[src/rtl/screen_box_scanner.sv]
// screen_box_scanner
//   Framebuffer-side stage that sits directly after the triangle rasteriser.
//   On a rising edge of screen_start it latches a bounding box, then visits
//   every pixel in it, row-major. Each pixel takes three cycles:
//     READ  : present the address to the synchronous framebuffer RAM
//     LATCH : capture the old colour from the RAM
//     WRITE : write back whatever colour the rasteriser returns
//   Pixels outside the visible screen still take the same three cycles,
//   but they are never written. screen_done pulses for one cycle at the end.
//
// Ports
//   clock, reset          : rising-edge clock, synchronous active-high reset
//   screen_start          : level request; its rising edge starts a box
//   screen_x_min/y_min    : top-left corner of the box
//   screen_x_range/y_range: box width/height minus one (inclusive)
//   new_screen_colour     : colour from the rasteriser for the current pixel
//   screen_x/screen_y     : current pixel coordinates
//   old_screen_colour     : framebuffer colour at the current pixel
//   screen_done           : one-cycle completion pulse
//   busy                  : high from accept through the done cycle
//   mem_addr/mem_rdata    : framebuffer read port (1-cycle read latency)
//   mem_wdata/mem_we      : framebuffer write port
module screen_box_scanner #(
  parameter int WIDTH        = 8,
  parameter int COLOUR_WIDTH = 3,
  parameter int SCREEN_W     = 160,
  parameter int SCREEN_H     = 120,
  parameter int ADDR_WIDTH   = 15
) (
  input  logic                    clock,
  input  logic                    reset,
  input  logic                    screen_start,
  input  logic [WIDTH-1:0]        screen_x_min,
  input  logic [WIDTH-1:0]        screen_y_min,
  input  logic [WIDTH-1:0]        screen_x_range,
  input  logic [WIDTH-1:0]        screen_y_range,
  input  logic [COLOUR_WIDTH-1:0] new_screen_colour,
  output logic [WIDTH-1:0]        screen_x,
  output logic [WIDTH-1:0]        screen_y,
  output logic [COLOUR_WIDTH-1:0] old_screen_colour,
  output logic                    screen_done,
  output logic                    busy,
  output logic [ADDR_WIDTH-1:0]   mem_addr,
  input  logic [COLOUR_WIDTH-1:0] mem_rdata,
  output logic [COLOUR_WIDTH-1:0] mem_wdata,
  output logic                    mem_we
);

  typedef enum logic [2:0] {
    S_IDLE  = 3'd0,
    S_READ  = 3'd1,
    S_LATCH = 3'd2,
    S_WRITE = 3'd3,
    S_DONE  = 3'd4
  } state_t;

  state_t                  state_q, state_d;
  logic                    start_d_q, start_d_d;
  logic [WIDTH-1:0]        xc_q, xc_d;
  logic [WIDTH-1:0]        yc_q, yc_d;
  logic [COLOUR_WIDTH-1:0] old_q, old_d;
  logic [WIDTH-1:0]        x_min_q, x_min_d;
  logic [WIDTH-1:0]        y_min_q, y_min_d;
  logic [WIDTH-1:0]        x_range_q, x_range_d;
  logic [WIDTH-1:0]        y_range_q, y_range_d;

  logic [WIDTH:0]          sum_x;
  logic [WIDTH:0]          sum_y;
  logic                    on_screen;
  logic                    start_edge;

  // Control state and the counters are reset; the latched box is plain data
  // and is always reloaded on accept before it is used.
  always_ff @(posedge clock) begin
    if (reset) begin
      state_q   <= S_IDLE;
      start_d_q <= 1'b0;
      xc_q      <= '0;
      yc_q      <= '0;
      old_q     <= '0;
    end else begin
      state_q   <= state_d;
      start_d_q <= start_d_d;
      xc_q      <= xc_d;
      yc_q      <= yc_d;
      old_q     <= old_d;
    end
    x_min_q   <= x_min_d;
    y_min_q   <= y_min_d;
    x_range_q <= x_range_d;
    y_range_q <= y_range_d;
  end

  // Sums carry one extra bit: a carry out means the pixel wrapped past the
  // coordinate range and is therefore off-screen. Comparing the full
  // WIDTH+1-bit sum against the screen size covers both cases at once.
  always_comb begin
    sum_x     = {1'b0, x_min_q} + {1'b0, xc_q};
    sum_y     = {1'b0, y_min_q} + {1'b0, yc_q};
    on_screen = (sum_x < (WIDTH+1)'(SCREEN_W)) && (sum_y < (WIDTH+1)'(SCREEN_H));
    screen_x  = sum_x[WIDTH-1:0];
    screen_y  = sum_y[WIDTH-1:0];
    mem_addr  = ADDR_WIDTH'(sum_y[WIDTH-1:0]) * ADDR_WIDTH'(SCREEN_W)
              + ADDR_WIDTH'(sum_x[WIDTH-1:0]);
  end

  assign start_edge        = screen_start & ~start_d_q;
  assign old_screen_colour = old_q;
  assign mem_wdata         = new_screen_colour;

  always_comb begin
    state_d     = state_q;
    start_d_d   = screen_start;
    xc_d        = xc_q;
    yc_d        = yc_q;
    old_d       = old_q;
    x_min_d     = x_min_q;
    y_min_d     = y_min_q;
    x_range_d   = x_range_q;
    y_range_d   = y_range_q;
    mem_we      = 1'b0;
    screen_done = 1'b0;
    busy        = (state_q != S_IDLE);

    unique case (state_q)
      S_IDLE: begin
        if (start_edge) begin
          x_min_d   = screen_x_min;
          y_min_d   = screen_y_min;
          x_range_d = screen_x_range;
          y_range_d = screen_y_range;
          xc_d      = '0;
          yc_d      = '0;
          state_d   = S_READ;
        end
      end
      S_READ: begin
        state_d = S_LATCH;
      end
      S_LATCH: begin
        old_d   = mem_rdata;
        state_d = S_WRITE;
      end
      S_WRITE: begin
        mem_we  = on_screen;
        state_d = S_READ;
        // Equality compares keep a full-range box (range = all ones) from
        // wrapping the counter and looping forever.
        if (xc_q != x_range_q) begin
          xc_d = xc_q + WIDTH'(1);
        end else begin
          xc_d = '0;
          if (yc_q != y_range_q) begin
            yc_d = yc_q + WIDTH'(1);
          end else begin
            state_d = S_DONE;
          end
        end
      end
      S_DONE: begin
        screen_done = 1'b1;
        state_d     = S_IDLE;
      end
      default: begin
        state_d = S_IDLE;
      end
    endcase
  end

endmodule

[config.mk]
export PLATFORM = ihp-sg13g2
export DESIGN_NAME = screen_box_scanner
export DESIGN_NICKNAME = d
export VERILOG_FILES = /design/src/rtl/screen_box_scanner.sv
export SDC_FILE = /design/constraint.sdc
export NUM_CORES = 1
export LEC_CHECK = 0
export BUFFER_PORTS_ARGS = -buffer_cell sg13g2_buf_2
export CORE_MARGIN = 20
export CORE_UTILIZATION = 52
export CTS_CLUSTER_SIZE = 5
export DETAILED_ROUTE_END_ITERATION = 10
export PLACE_DENSITY_LB_ADDON = 0.08
export SETUP_SLACK_MARGIN = 0.2
export SLEW_MARGIN = 10
export SYNTH_ARGS = -nofsm -noshare
export SYNTH_HDL_FRONTEND = slang
export SYNTH_SLANG_ARGS = --single-unit
[constraint.sdc]
create_clock -name clock -period 2.51 [get_ports clock]
set_input_delay 0.753 -clock clock [delete_from_list [all_inputs] [get_ports clock]]
set_output_delay 0.753 -clock clock [all_outputs]
set_load 0.05 [all_outputs]
== Word level (Yosys, flattened, before mapping) ==
Cells that the tools add are included.
W data, S select, Z words.

* Add/sub/neg operators: 5
* $mul: 1
* $lt $le $gt $ge: 2
* Equal/unequal tests: 9
* Multiplexer cells: 12
* Bitwise gates (word level): 2
* Reduce and logical (&&, ||, !) cells: 7

{| class="wikitable"
|+ Operator list
! cell !! count
|-
| $mux W8 || 4
|-
| $pmux W8 S2 || 2
|-
| $add A8 B8 Y9 || 2
|-
| $add A8 B1 Y8 const B || 2
|-
| $ne A8 B8 Y1 || 2
|-
| $add A15 B8 Y15 || 1
|-
| $pmux W3 S4 || 1
|-
| $mul A8 B3 Y10 const B || 1
|-
| $lt A9 B7 Y1 const B || 1
|-
| $lt A9 B8 Y1 const B || 1
|-
| $mux W3 || 3
|-
| $eq A3 B2 Y1 const B || 2
|-
| $ne A2 B2 Y1 const B || 3
|-
| $reduce_and A2 Y1 || 2
|-
| $reduce_and A4 Y1 || 1
|-
| $eq A3 B1 Y1 const B || 1
|-
| $eq A3 B3 Y1 const B || 1
|-
| $logic_not A3 Y1 || 1
|-
| $reduce_bool A3 Y1 || 1
|-
| $mux W1 || 2
|-
| $reduce_bool A2 Y1 || 1
|-
| $and A1 B1 Y1 || 1
|-
| $logic_and A1 B1 Y1 || 1
|-
| $not A1 Y1 || 1
|}

* Flip-flop bits (word level): 55
* Output and inout port bits: 40
* Word-level logic and storage cells: 47

== Depth between registers and ports, before layout ==
Gate-level depths: netlist (run 1).

* Depth after elaboration: 4
* Mapped depth: 16
* Mapped depth without buffers: 12

== Worst setup path before layout (run 1) ==
OpenSTA, ideal clock, no wires.

* Path kind: register to output
* Start: register yc_q[2]
* End: output port mem_addr[14]
* Arrival: 2193 ps
* Slack: -436 ps
* Cell stages (with the launch flop): 16
* Path buffers: 3
* Path through: dfrbpq_1 -> buf_4 -> or2_1 -> and2_1 -> buf_1 -> a221oi_1 -> buf_2 -> o21ai_1 -> a22oi_1 -> xor2_1 -> inv_1 -> mux2_1 -> a22oi_1 -> o21ai_1 -> or4_1 -> nand3_1

* Word-level cells in the longest chain between the ends: 3

{| class="wikitable"
|+ Ends and longest elaborated chain
! item !! line !! text
|-
| start: declaration || 60 || <nowiki>logic [WIDTH-1:0] yc_q, yc_d;</nowiki>
|-
| start signal: assignment || 85 || <nowiki>yc_q <= yc_d;</nowiki>
|-
| $add A8 B8 Y9 || 99 || <nowiki>sum_y = {1'b0, y_min_q} + {1'b0, yc_q};</nowiki>
|-
| named net screen_y[7] || 39 || <nowiki>output logic [WIDTH-1:0] screen_y,</nowiki>
|-
| $mul A8 B3 Y10 || 103 || <nowiki>mem_addr = ADDR_WIDTH'(sum_y[WIDTH-1:0]) * ADDR_WIDTH'(SCREEN_W)</nowiki>
|-
| $add A15 B8 Y15 || 104 || <nowiki>+ ADDR_WIDTH'(sum_x[WIDTH-1:0]);</nowiki>
|-
| end: declaration || 43 || <nowiki>output logic [ADDR_WIDTH-1:0] mem_addr,</nowiki>
|}

The timed path passes the listed nets, and every way through them passes these cells.

== Worst setup path in the final report (run 1) ==
* Start: register y_min_q[1]
* End: output port mem_addr[13]

* Word-level cells in the longest chain between the ends: 3

{| class="wikitable"
|+ Ends and longest elaborated chain
! item !! line !! text
|-
| start: declaration || 63 || <nowiki>logic [WIDTH-1:0] y_min_q, y_min_d;</nowiki>
|-
| start signal: assignment || 89 || <nowiki>y_min_q <= y_min_d;</nowiki>
|-
| $add A8 B8 Y9 || 99 ||
|-
| $mul A8 B3 Y10 || 103 ||
|-
| $add A15 B8 Y15 || 104 ||
|}

No other way between the ends.

==> flow_summary.json, run 1 <==
{
  "outcome": "finished with violations",
  "failed_checks": "setup timing",
  "cts.sinks": 55,
  "netlist_area_sq_mm": 0.00762,
  "crit_fanout": 6,
  "die-area_sq_mm": 0.0259,
  "worstHoldStart": "old_screen_colour[2]",
  "grt_pass1_vias": 4218,
  "setup_viol": 12,
  "drt-total-wl_microns": 16100,
  "gp_congestion": 0.501,
  "worst_pin_slew_ns": 0.372,
  "worstSkewPairLatency_ns": 0.23,
  "yosys.cell_count.top_type": "dfrbpq_1",
  "wl_metal2_microns": 8680,
  "irDropWorstVdd_mv": 10.4,
  "cts-root-buf": "buf_4",
  "required_ns": 1.76,
  "clockBufferDepth": 2,
  "skew_ns": 0.00537,
  "avgSynthCellArea_sq_um": 14.7,
  "p_per_area_mw_per_mm2": 450,
  "r2r_start": "xc_q[0]",
  "finalHoldViolations": 0,
  "n_antenna_cell": 0,
  "synthTopCellsByCount": "55 x dfrbpq_1, 45 x xnor2_1, 43 x nor2_1, 39 x buf_1",
  "layout-drive-gt1-share_pct": 19.2,
  "maxCapViolations": 0,
  "post_dp_cell_area_sq_mm": 0.00922,
  "synthFlopType": "dfrbpq_1",
  "worstPathCellList": "a22oi_1 -> nor2_2 -> a221oi_1 -> xor2_1 -> buf_8 -> nand4_1 -> buf_1 -> and2_1 -> a22oi_1 -> nand3b_1 -> nor3_2 -> nor2_2 -> xnor2_1 -> buf_8",
  "worst_setup_path_end_kind": "output port",
  "areaGrowthSynthToFinish_pct": 33.2,
  "critPathKind": "reg2out",
  "placementRows": 31,
  "critPathMaxStageDelay_ns": 0.23,
  "portBuffers": 74,
  "syn_inst": 519,
  "taps": 0,
  "synth_warnings": 1,
  "drt_iter0_markers": 197,
  "htreeDepth": 3,
  "startpoint_type": "register",
  "drc": 0,
  "yosysTopAreaCellShare_pct": 35.4,
  "drt-vias-per-instance": 5.56,
  "routed-wl-metal4_microns": 729,
  "pin_count": 81,
  "start_util_pct": 54.0,
  "critPathBufInv": 3,
  "yosysTopAreaCell": "dfrbpq_1",
  "utilization_pct": 71.9,
  "grt_pass1_wl_microns": 25300,
  "rsz0062_at_grt": "true",
  "first_pass_iters": 5,
  "hold_ws_ns": 0.305,
  "cts_hold_buf": 0,
  "cts_buffers": 9,
  "path_clk_slew_ns": 0.05,
  "cp_data_arrival_time_ns": 2.35,
  "ys_top_cells_by_area": "dfrbpq_1 35%, mux2_1 8.6%, xnor2_1 8.6%",
  "critPathLaunch": "y_min_q[1]",
  "die_h_microns": 161,
  "die_x_microns": 161,
  "ys_ff_latch": 55,
  "antenna_found_initial": 0,
  "finalMaxSlewViolations": 0,
  "final_antenna_net_count": 0,
  "dp.cells": 724,
  "core-area_sq_mm": 0.0141,
  "stdcell_area_sq_mm": 0.0101,
  "p_leak_uw": 0.315,
  "critPathSlowestCell": "a221oi_1",
  "route.metal3.wl_microns": 6620,
  "place_hpwl_microns": 12500,
  "cp_top_family": "simple AND/OR/NAND/NOR gates",
  "grt_overflow": 0,
  "fin_crit_sh_pct": 124,
  "slew_headroom_pct": 85.2,
  "grt_usage_pct": 8.22,
  "vias": 4313,
  "max_freq_ghz": 0.322,
  "fin_crit_ns": 3.11,
  "wl_per_cell_microns": 20.7,
  "min_path_type": "reg2reg",
  "grt_max_degree": 9,
  "nets": 818,
  "stdcell_count": 776,
  "fin_ws_ns": -0.596,
  "fanout_violations": 0,
  "ys_seq_area_share_pct": 35.4,
  "cts_tree": "built",
  "netlist-cell-type-count": 34
}
## cells by family after synthesis
kind of cell              after synthesis  synth area share, %
and+or+nand+nor                       194                 22.6
AOI/OAI and AO/OA                      89                 11.8
xor gates and xnor gates               75                 14.3
buffers and inverters                  69                 7.19
DFF                                    55                 35.4
muxes                                  36                 8.57
other                                   1               0.0953
## tightest hold or removal path: stages (launching register included)
cell and delay (ns):
dfrbpq_1 0.18, nand2b_1 0.04, a21oi_1 0.05
## final cells by class
class                   instances  area [sq um]
clock buffers                   9           131
clock inverters                 1          5.44
tie cells                      55           399
inverters                      17           118
flip-flops and latches         55          2720
fillers                       679          3970
multi-input cells             394          4450
repair buffers                245          2320
## worst paths after layout
kind | cells after the start | slack (ns) | to
max reg2reg | 13 | 0.62 | yc_q[3]
min reg2reg | 2 | 0.30 | old_screen_colour[2]
max | 14 | -0.60 | mem_addr[13]
min | 2 | 0.30 | old_screen_colour[2]
## routing by layer
layer	part of all wire, %	global-route usage [%]
Metal2	54	21.6
Metal3	41	12.4
Metal4	4.5	0
Metal5	0.21	0
## placed cells by master, fill, tap and decap left out, drive strengths merged
master  count
or3         3
nor3       21
mux2       36
nand2      36
o21ai      36
nand2b     10
xnor2      45
and4        5
and3        3
and2       15
a21oi      27
nand3b      2
nand3      17
buf       254
nor2b       5
a21o        6
a22oi      10
xor2       30
dfrbpq     55
nand4      14
nor4        3
or2        13
nor2       45
inv        18
or4         2
tiehi      55
a221oi     10
## flip-flops by register name (all words and copies together), names as in the netlist
signal,cells
old_screen_colour,3
start_d_q,1
state_q,3
x_min_q,8
x_range_q,8
xc_q,8
y_min_q,8
y_range_q,8
yc_q,8
## power breakdown
group | switching [uW] | internal (uW)
registers | 105 | 1430
logic | 1460 | 1250
clock network | 186 | 134
total | 1750 | 2820
## timing repair
action,4_1_cts,5_1_grt
resized for setup,52,38
hold endpoints to repair,0,0
setup buffers,26,16
endpoints found under the setup margin,15,21
pin swaps,21,26
## per-stage QoR
step / setup WS [ns] / TNS [ns] / power, uW
after floorplan: -0.392 / -1.66 / 3090
after global placement: -0.200 / -0.752 / 3680
after detailed placement: -0.261 / -1.04 / 3730
after CTS: -0.462 / -3.22 / 4390
after global routing: -0.747 / -6.46 / 4810
final: -0.596 / -4.50 / 4560
Note: power is estimated with default switching activity, not from simulation.
==> inputs of run 2 (changes only) <==
==> constraint.sdc (replaced) <==
create_clock -name clock -period 2.55 [get_ports clock]
set_input_delay 0.765 -clock clock [delete_from_list [all_inputs] [get_ports clock]]
set_output_delay 0.765 -clock clock [all_outputs]
set_load 0.05 [all_outputs]
==> run 2 against run 1 <==
The flow still finishes with violations (setup timing). Register-to-register slack improved by 0.20 ns. Wire length rose by 2.0%. Worst hold slack improved by 0.0011 ns. Worst setup slack improved by 0.0058 ns. Highest routed layer unchanged.
==> flow_summary.json, run 2 (same netlist as run 1, synthesis figures left out) <==
{
  "outcome": "finished with violations",
  "internal-power_uw": 2760,
  "placementRows": 31,
  "grt_overflow": 0,
  "hold_ws_ns": 0.306,
  "fill_cells": 685,
  "fanout_violations": 0,
  "die-area_sq_mm": 0.0259,
  "crit_fanout": 7,
  "finalHoldViolations": 0,
  "worst_pin_slew_ns": 0.336,
  "p_per_area_mw_per_mm2": 447,
  "drc": 0,
  "fin_setup_tns_ns": -3.64,
  "max_freq_ghz": 0.318,
  "final_antenna_net_count": 0,
  "taps": 0,
  "die_x_microns": 161,
  "first_pass_iters": 4,
  "dp.cells": 722,
  "finalMaxSlewViolations": 0,
  "portBuffers": 74,
  "cts.sinks": 55,
  "wl_metal2_microns": 9200,
  "worstSkewPairLatency_ns": 0.24,
  "metal4_usage_pct": 0.0175,
  "multi_input_area_sq_mm": 0.00444,
  "core-area_sq_mm": 0.0141,
  "critPathBufInv": 7,
  "htreeDepth": 3,
  "worst_setup_path_end_kind": "output port",
  "switching_power_uw": 1740,
  "grt_pass1_wl_microns": 25700,
  "layout-drive-gt1-share_pct": 19.2,
  "stdcell_count": 762,
  "place_hpwl_microns": 12800,
  "worstPathCellList": "buf_8 -> a22oi_1 -> o21ai_1 -> buf_1 -> buf_4 -> and4_1 -> nor3_1 -> buf_2 -> buf_1 -> nand4_1 -> a21oi_2 -> mux2_1 -> a22oi_1 -> o21ai_1 -> buf_1 -> nor2_2 -> xnor2_1 -> buf_8",
  "fin_crit_ns": 3.14,
  "cp_top_family": "buffers and inverters",
  "gp_congestion": 0.500,
  "critPathKind": "reg2out",
  "nets": 804,
  "routed-wl-metal4_microns": 736,
  "critPathSlowestCell": "dfrbpq_2",
  "areaGrowthSynthToFinish_pct": 32.0,
  "crit_top_cell": "buf_1",
  "n_antenna_cell": 0,
  "cp_data_arrival_time_ns": 2.38,
  "cts_tree": "built",
  "metal2_usage_pct": 22.7,
  "r2r_slack_ns": 0.82,
  "final_cell_mix": "128 x buf_1, 75 x buf_2, 55 x tiehi",
  "wl_per_cell_microns": 21.5,
  "rsz0062_at_grt": "true",
  "pin_count": 81,
  "min_path_type": "reg2reg",
  "drt-total-wl_microns": 16400,
  "grt_usage_pct": 8.39,
  "grt_max_degree": 9,
  "startpoint_type": "register",
  "irDropWorstVdd_mv": 8.13,
  "use_metal3_pct": 12.1,
  "path_clk_slew_ns": 0.05,
  "clockPowerShare_pct": 7.1,
  "regArea_sq_mm": 0.00271,
  "slew_headroom_pct": 86.6,
  "p_leak_uw": 0.318,
  "pwr-share-seq_pct": 33.5,
  "antenna_found_initial": 0,
  "p_comb_share_pct": 59.4,
  "busiest_layer": "Metal2",
  "total_power_uw": 4500,
  "grt_pass1_vias": 4153,
  "die_h_microns": 161,
  "drt-vias-per-instance": 5.54,
  "cts_buffers": 9,
  "fin_crit_sh_pct": 123,
  "skew_ns": 0.00794,
  "start_util_pct": 54.0,
  "clockBufferDepth": 2,
  "maxCapViolations": 0,
  "required_ns": 1.79,
  "critPathMaxStageDelay_ns": 0.20,
  "failed_checks": "setup timing",
  "mostFrequentLayoutCell": "buf_1",
  "route.metal3.wl_microns": 6400,
  "vias": 4219,
  "cts-root-buf": "buf_4",
  "fin_ws_ns": -0.590,
  "switching_share_pct": 38.6,
  "setup_viol": 10,
  "drt_iter0_markers": 264
}
[run 2: cell count changes in the layout (fill, tap and decap cells not counted), sizes merged]
cell and delta:
buf -14
[run 2: worst register-to-register path: stages, from the launching register on]
cell	delay [ns]
dfrbpq_1	0.25
buf_1	0.17
xnor2_1	0.13
nand4_1	0.13
nor2_1	0.15
nand2b_1	0.13
nand2b_1	0.15
nand2_1	0.14
buf_1	0.15
o21ai_1	0.08
a22oi_1	0.10
nor2_1	0.04
[run 2: repair_timing]
action / CTS / global route
setup buffers: 15 / 15
endpoints found under the setup margin: 14 / 17
pin swaps: 25 / 23
hold buffers: 0 / 0
gates resized for setup: 54 / 30
[run 2: final timing paths]
kind | cells after the start | end | start
worst min register to register | 1 | state_q[1] | state_q[2]
worst max register to register | 11 | yc_q[6] | xc_q[5]
worst max-delay path | 18 | mem_addr[13] | yc_q[1]
worst min-delay path | 1 | state_q[1] | state_q[2]
[run 2: area by class of cell]
class                      count  share of cell area (%)
clock inverter                 1                  0.0541
multi-input combinational    394                    44.1
timing repair buffer         231                    22.3
sequential                    55                    27.0
inverter                      17                    1.30
clock buffer                   9                    1.30
tie                           55                    3.97
[run 2: stage by stage]
step	utilization, %	instance area, sq um	setup slack (ns)
3_5_place_dp	65.3	9210	-0.255
5_1_grt	71.2	10100	-0.784
2_1_floorplan	-	8030	-0.364
4_1_cts	69.3	9790	-0.454
3_3_place_gp	65.3	9210	-0.169
6_report	71.2	10100	-0.590
[run 2: routing by layer]
| metal | up-vias | share of wire [%] |
|---|---|---|
| Metal5 | - | 0.22 |
| Metal4 | 2 | 4.5 |
| Metal3 | 130 | 39 |
| Metal2 | 1847 | 56 |
| Metal1 | 2240 | - |
[run 2: power by group through the flow]
stage / clock network [uW] / logic [uW] / registers, uW
4_1_cts: 332 / 2560 / 1510
3_3_place_gp: 0 / 2130 / 1510
5_1_grt: 360 / 2860 / 1520
6_report: 319 / 2670 / 1510
2_1_floorplan: 0 / 1570 / 1480
3_5_place_dp: 0 / 2180 / 1520
==> inputs of run 3 (changes only) <==
--- a/config.mk
+++ b/config.mk
@@ -5,11 +5,11 @@
 export SDC_FILE = /design/constraint.sdc
 export NUM_CORES = 1
 export LEC_CHECK = 0
-export BUFFER_PORTS_ARGS = -buffer_cell sg13g2_buf_2
 export CORE_MARGIN = 20
-export CORE_UTILIZATION = 52
+export CORE_UTILIZATION = 58
 export CTS_CLUSTER_SIZE = 5
 export DETAILED_ROUTE_END_ITERATION = 10
+export DONT_BUFFER_PORTS = 1
 export PLACE_DENSITY_LB_ADDON = 0.08
 export SETUP_SLACK_MARGIN = 0.2
 export SLEW_MARGIN = 10
==> run 3 against run 2 <==
Critical path type unchanged. Critical endpoint unchanged. Largest cell class unchanged. Cell count is 8.1% lower. Register-to-register slack worse by 0.13 ns. Cell area shrank 5.8%. Global-route usage increased by 0.29 points. The flow still finishes with violations (setup timing). Largest power group unchanged. Worst hold slack better by 0.023 ns. Maximum frequency increased by 2.5%.
==> flow_summary.json, run 3 (same netlist as run 1, synthesis figures left out) <==
{
  "outcome": "finished with violations",
  "failed_checks": "setup timing",
  "gp_congestion": 0.498,
  "drt-vias-per-instance": 5.81,
  "multi_input_area_sq_mm": 0.00446,
  "critPathLaunch": "yc_q[1]",
  "wl_per_cell_microns": 22.1,
  "layout-drive-gt1-share_pct": 13.1,
  "clockBufferDepth": 2,
  "placementRows": 29,
  "p_leak_uw": 0.252,
  "worst_pin_slew_ns": 0.460,
  "grt_pass1_vias": 3987,
  "required_ns": 1.79,
  "regArea_sq_mm": 0.00271,
  "core-area_sq_mm": 0.0125,
  "taps": 0,
  "cts-root-buf": "buf_4",
  "fin_ws_ns": -0.514,
  "slew_headroom_pct": 81.7,
  "cts.sinks": 55,
  "grt_overflow": 0,
  "metal4_usage_pct": 0.0771,
  "antenna_found_initial": 0,
  "drt_iter0_markers": 255,
  "busiest_layer": "Metal2",
  "n_antenna_cell": 0,
  "portBuffers": 0,
  "max_freq_ghz": 0.326,
  "vias": 4066,
  "drc": 0,
  "r2r_start": "xc_q[5]",
  "grt_max_degree": 18,
  "setup_viol": 11,
  "worstSkewPairLatency_ns": 0.24,
  "die_h_microns": 155,
  "crit_fanout": 4,
  "cts_buffers": 9,
  "nets": 742,
  "pre_cts_slack_ns": -0.239,
  "min_path_type": "reg2reg",
  "fin_crit_ns": 3.06,
  "skew_ns": 0.0159,
  "irDropWorstVdd_mv": 10.8,
  "rsz0062_at_grt": "true",
  "place_hpwl_microns": 12000,
  "fill_cells": 557,
  "fanout_violations": 0,
  "pin_count": 81,
  "areaGrowthSynthToFinish_pct": 24.3,
  "final_antenna_net_count": 0,
  "first_pass_iters": 5,
  "worst_setup_path_end_kind": "output port",
  "grt_usage_pct": 8.67,
  "cts_tree": "built",
  "maxCapViolations": 0,
  "mostFrequentLayoutCell": "buf_1",
  "r2r_slack_ns": 0.69,
  "startpoint_type": "register",
  "reg2reg_to": "yc_q[3]",
  "die-area_sq_mm": 0.0239,
  "cp_data_arrival_time_ns": 2.30,
  "final_cell_mix": "119 x buf_1, 55 x tiehi, 49 x dfrbpq_1",
  "fin_crit_sh_pct": 120,
  "critPathKind": "reg2out",
  "cts_hold_buf": 0,
  "endpoint": "mem_addr[13]",
  "start_util_pct": 60.8,
  "fin_setup_tns_ns": -3.35,
  "grt_pass1_wl_microns": 24300,
  "use_metal3_pct": 13.1,
  "metal2_usage_pct": 22.6,
  "finalHoldViolations": 0,
  "path_clk_slew_ns": 0.06,
  "drt-total-wl_microns": 15400,
  "hold_ws_ns": 0.329,
  "htreeDepth": 3,
  "p_per_area_mw_per_mm2": 463,
  "reg2reg_depth": 11,
  "finalMaxSlewViolations": 0,
  "die_x_microns": 155
}
run 3: where the power goes:
part | switching, uW | total, uW | internal (uW)
logic | 1400 | 2550 | 1150
clock network | 188 | 320 | 132
registers | 110 | 1510 | 1400
run 3: timing repair:
action                     in CTS  in global routing
resized for setup              32                 36
pin swaps                      22                 25
setup endpoints to repair      14                 20
setup buffers                   9                 10
run 3: per-stage QoR:
step / instances / util [%] / power [uW] / cell area [sq um]
6_report: 700 / 75.6 / 4380 / 9470
5_1_grt: 700 / 75.6 / 4620 / 9470
4_1_cts: 690 / 73.8 / 4290 / 9240
3_5_place_dp: 671 / 70.6 / 3860 / 8850
3_3_place_gp: 671 / 70.6 / 3800 / 8850
2_1_floorplan: 573 / - / 3040 / 8030
run 3: worst min-delay path by stage:
| stage | cells after the start | slack, ns | start | end |
|---|---|---|---|---|
| after global placement | 1 | 0.30 | state_q[2] | state_q[0] |
| after CTS | 1 | 0.33 | state_q[2] | state_q[1] |
| final | 1 | 0.33 | state_q[2] | state_q[1] |
| after detailed placement | 1 | 0.31 | state_q[2] | state_q[0] |
| after global routing | 1 | 0.34 | state_q[2] | state_q[0] |
| after floorplan | 1 | 0.27 | state_q[2] | state_q[1] |
run 3: layout make-up:
type                    instances  area share [%]
multi-input cells             394            47.1
clock buffers                   9            1.38
flip-flops and latches         55            28.6
clock inverters                 1          0.0575
tie cells                      55            4.21
repair buffers                169            17.5
inverters                      17            1.26
run 3: critical path, stage by stage (launching register included):
cell	delay, ns
dfrbpq_2	0.22
buf_4	0.10
nor2_2	0.05
o21ai_1	0.13
buf_2	0.13
buf_1	0.09
and4_1	0.17
nor3_2	0.06
a221oi_1	0.26
or2_1	0.13
a21oi_1	0.08
xnor2_1	0.15
nor3_2	0.16
nor2_2	0.07
xnor2_1	0.13
buf_8	0.12
run 3: per-layer routing:
layer	routed length, microns	part of all wire, %
Metal4	754	4.9
Metal5	0	0
Metal2	8260	53
Metal3	6430	42
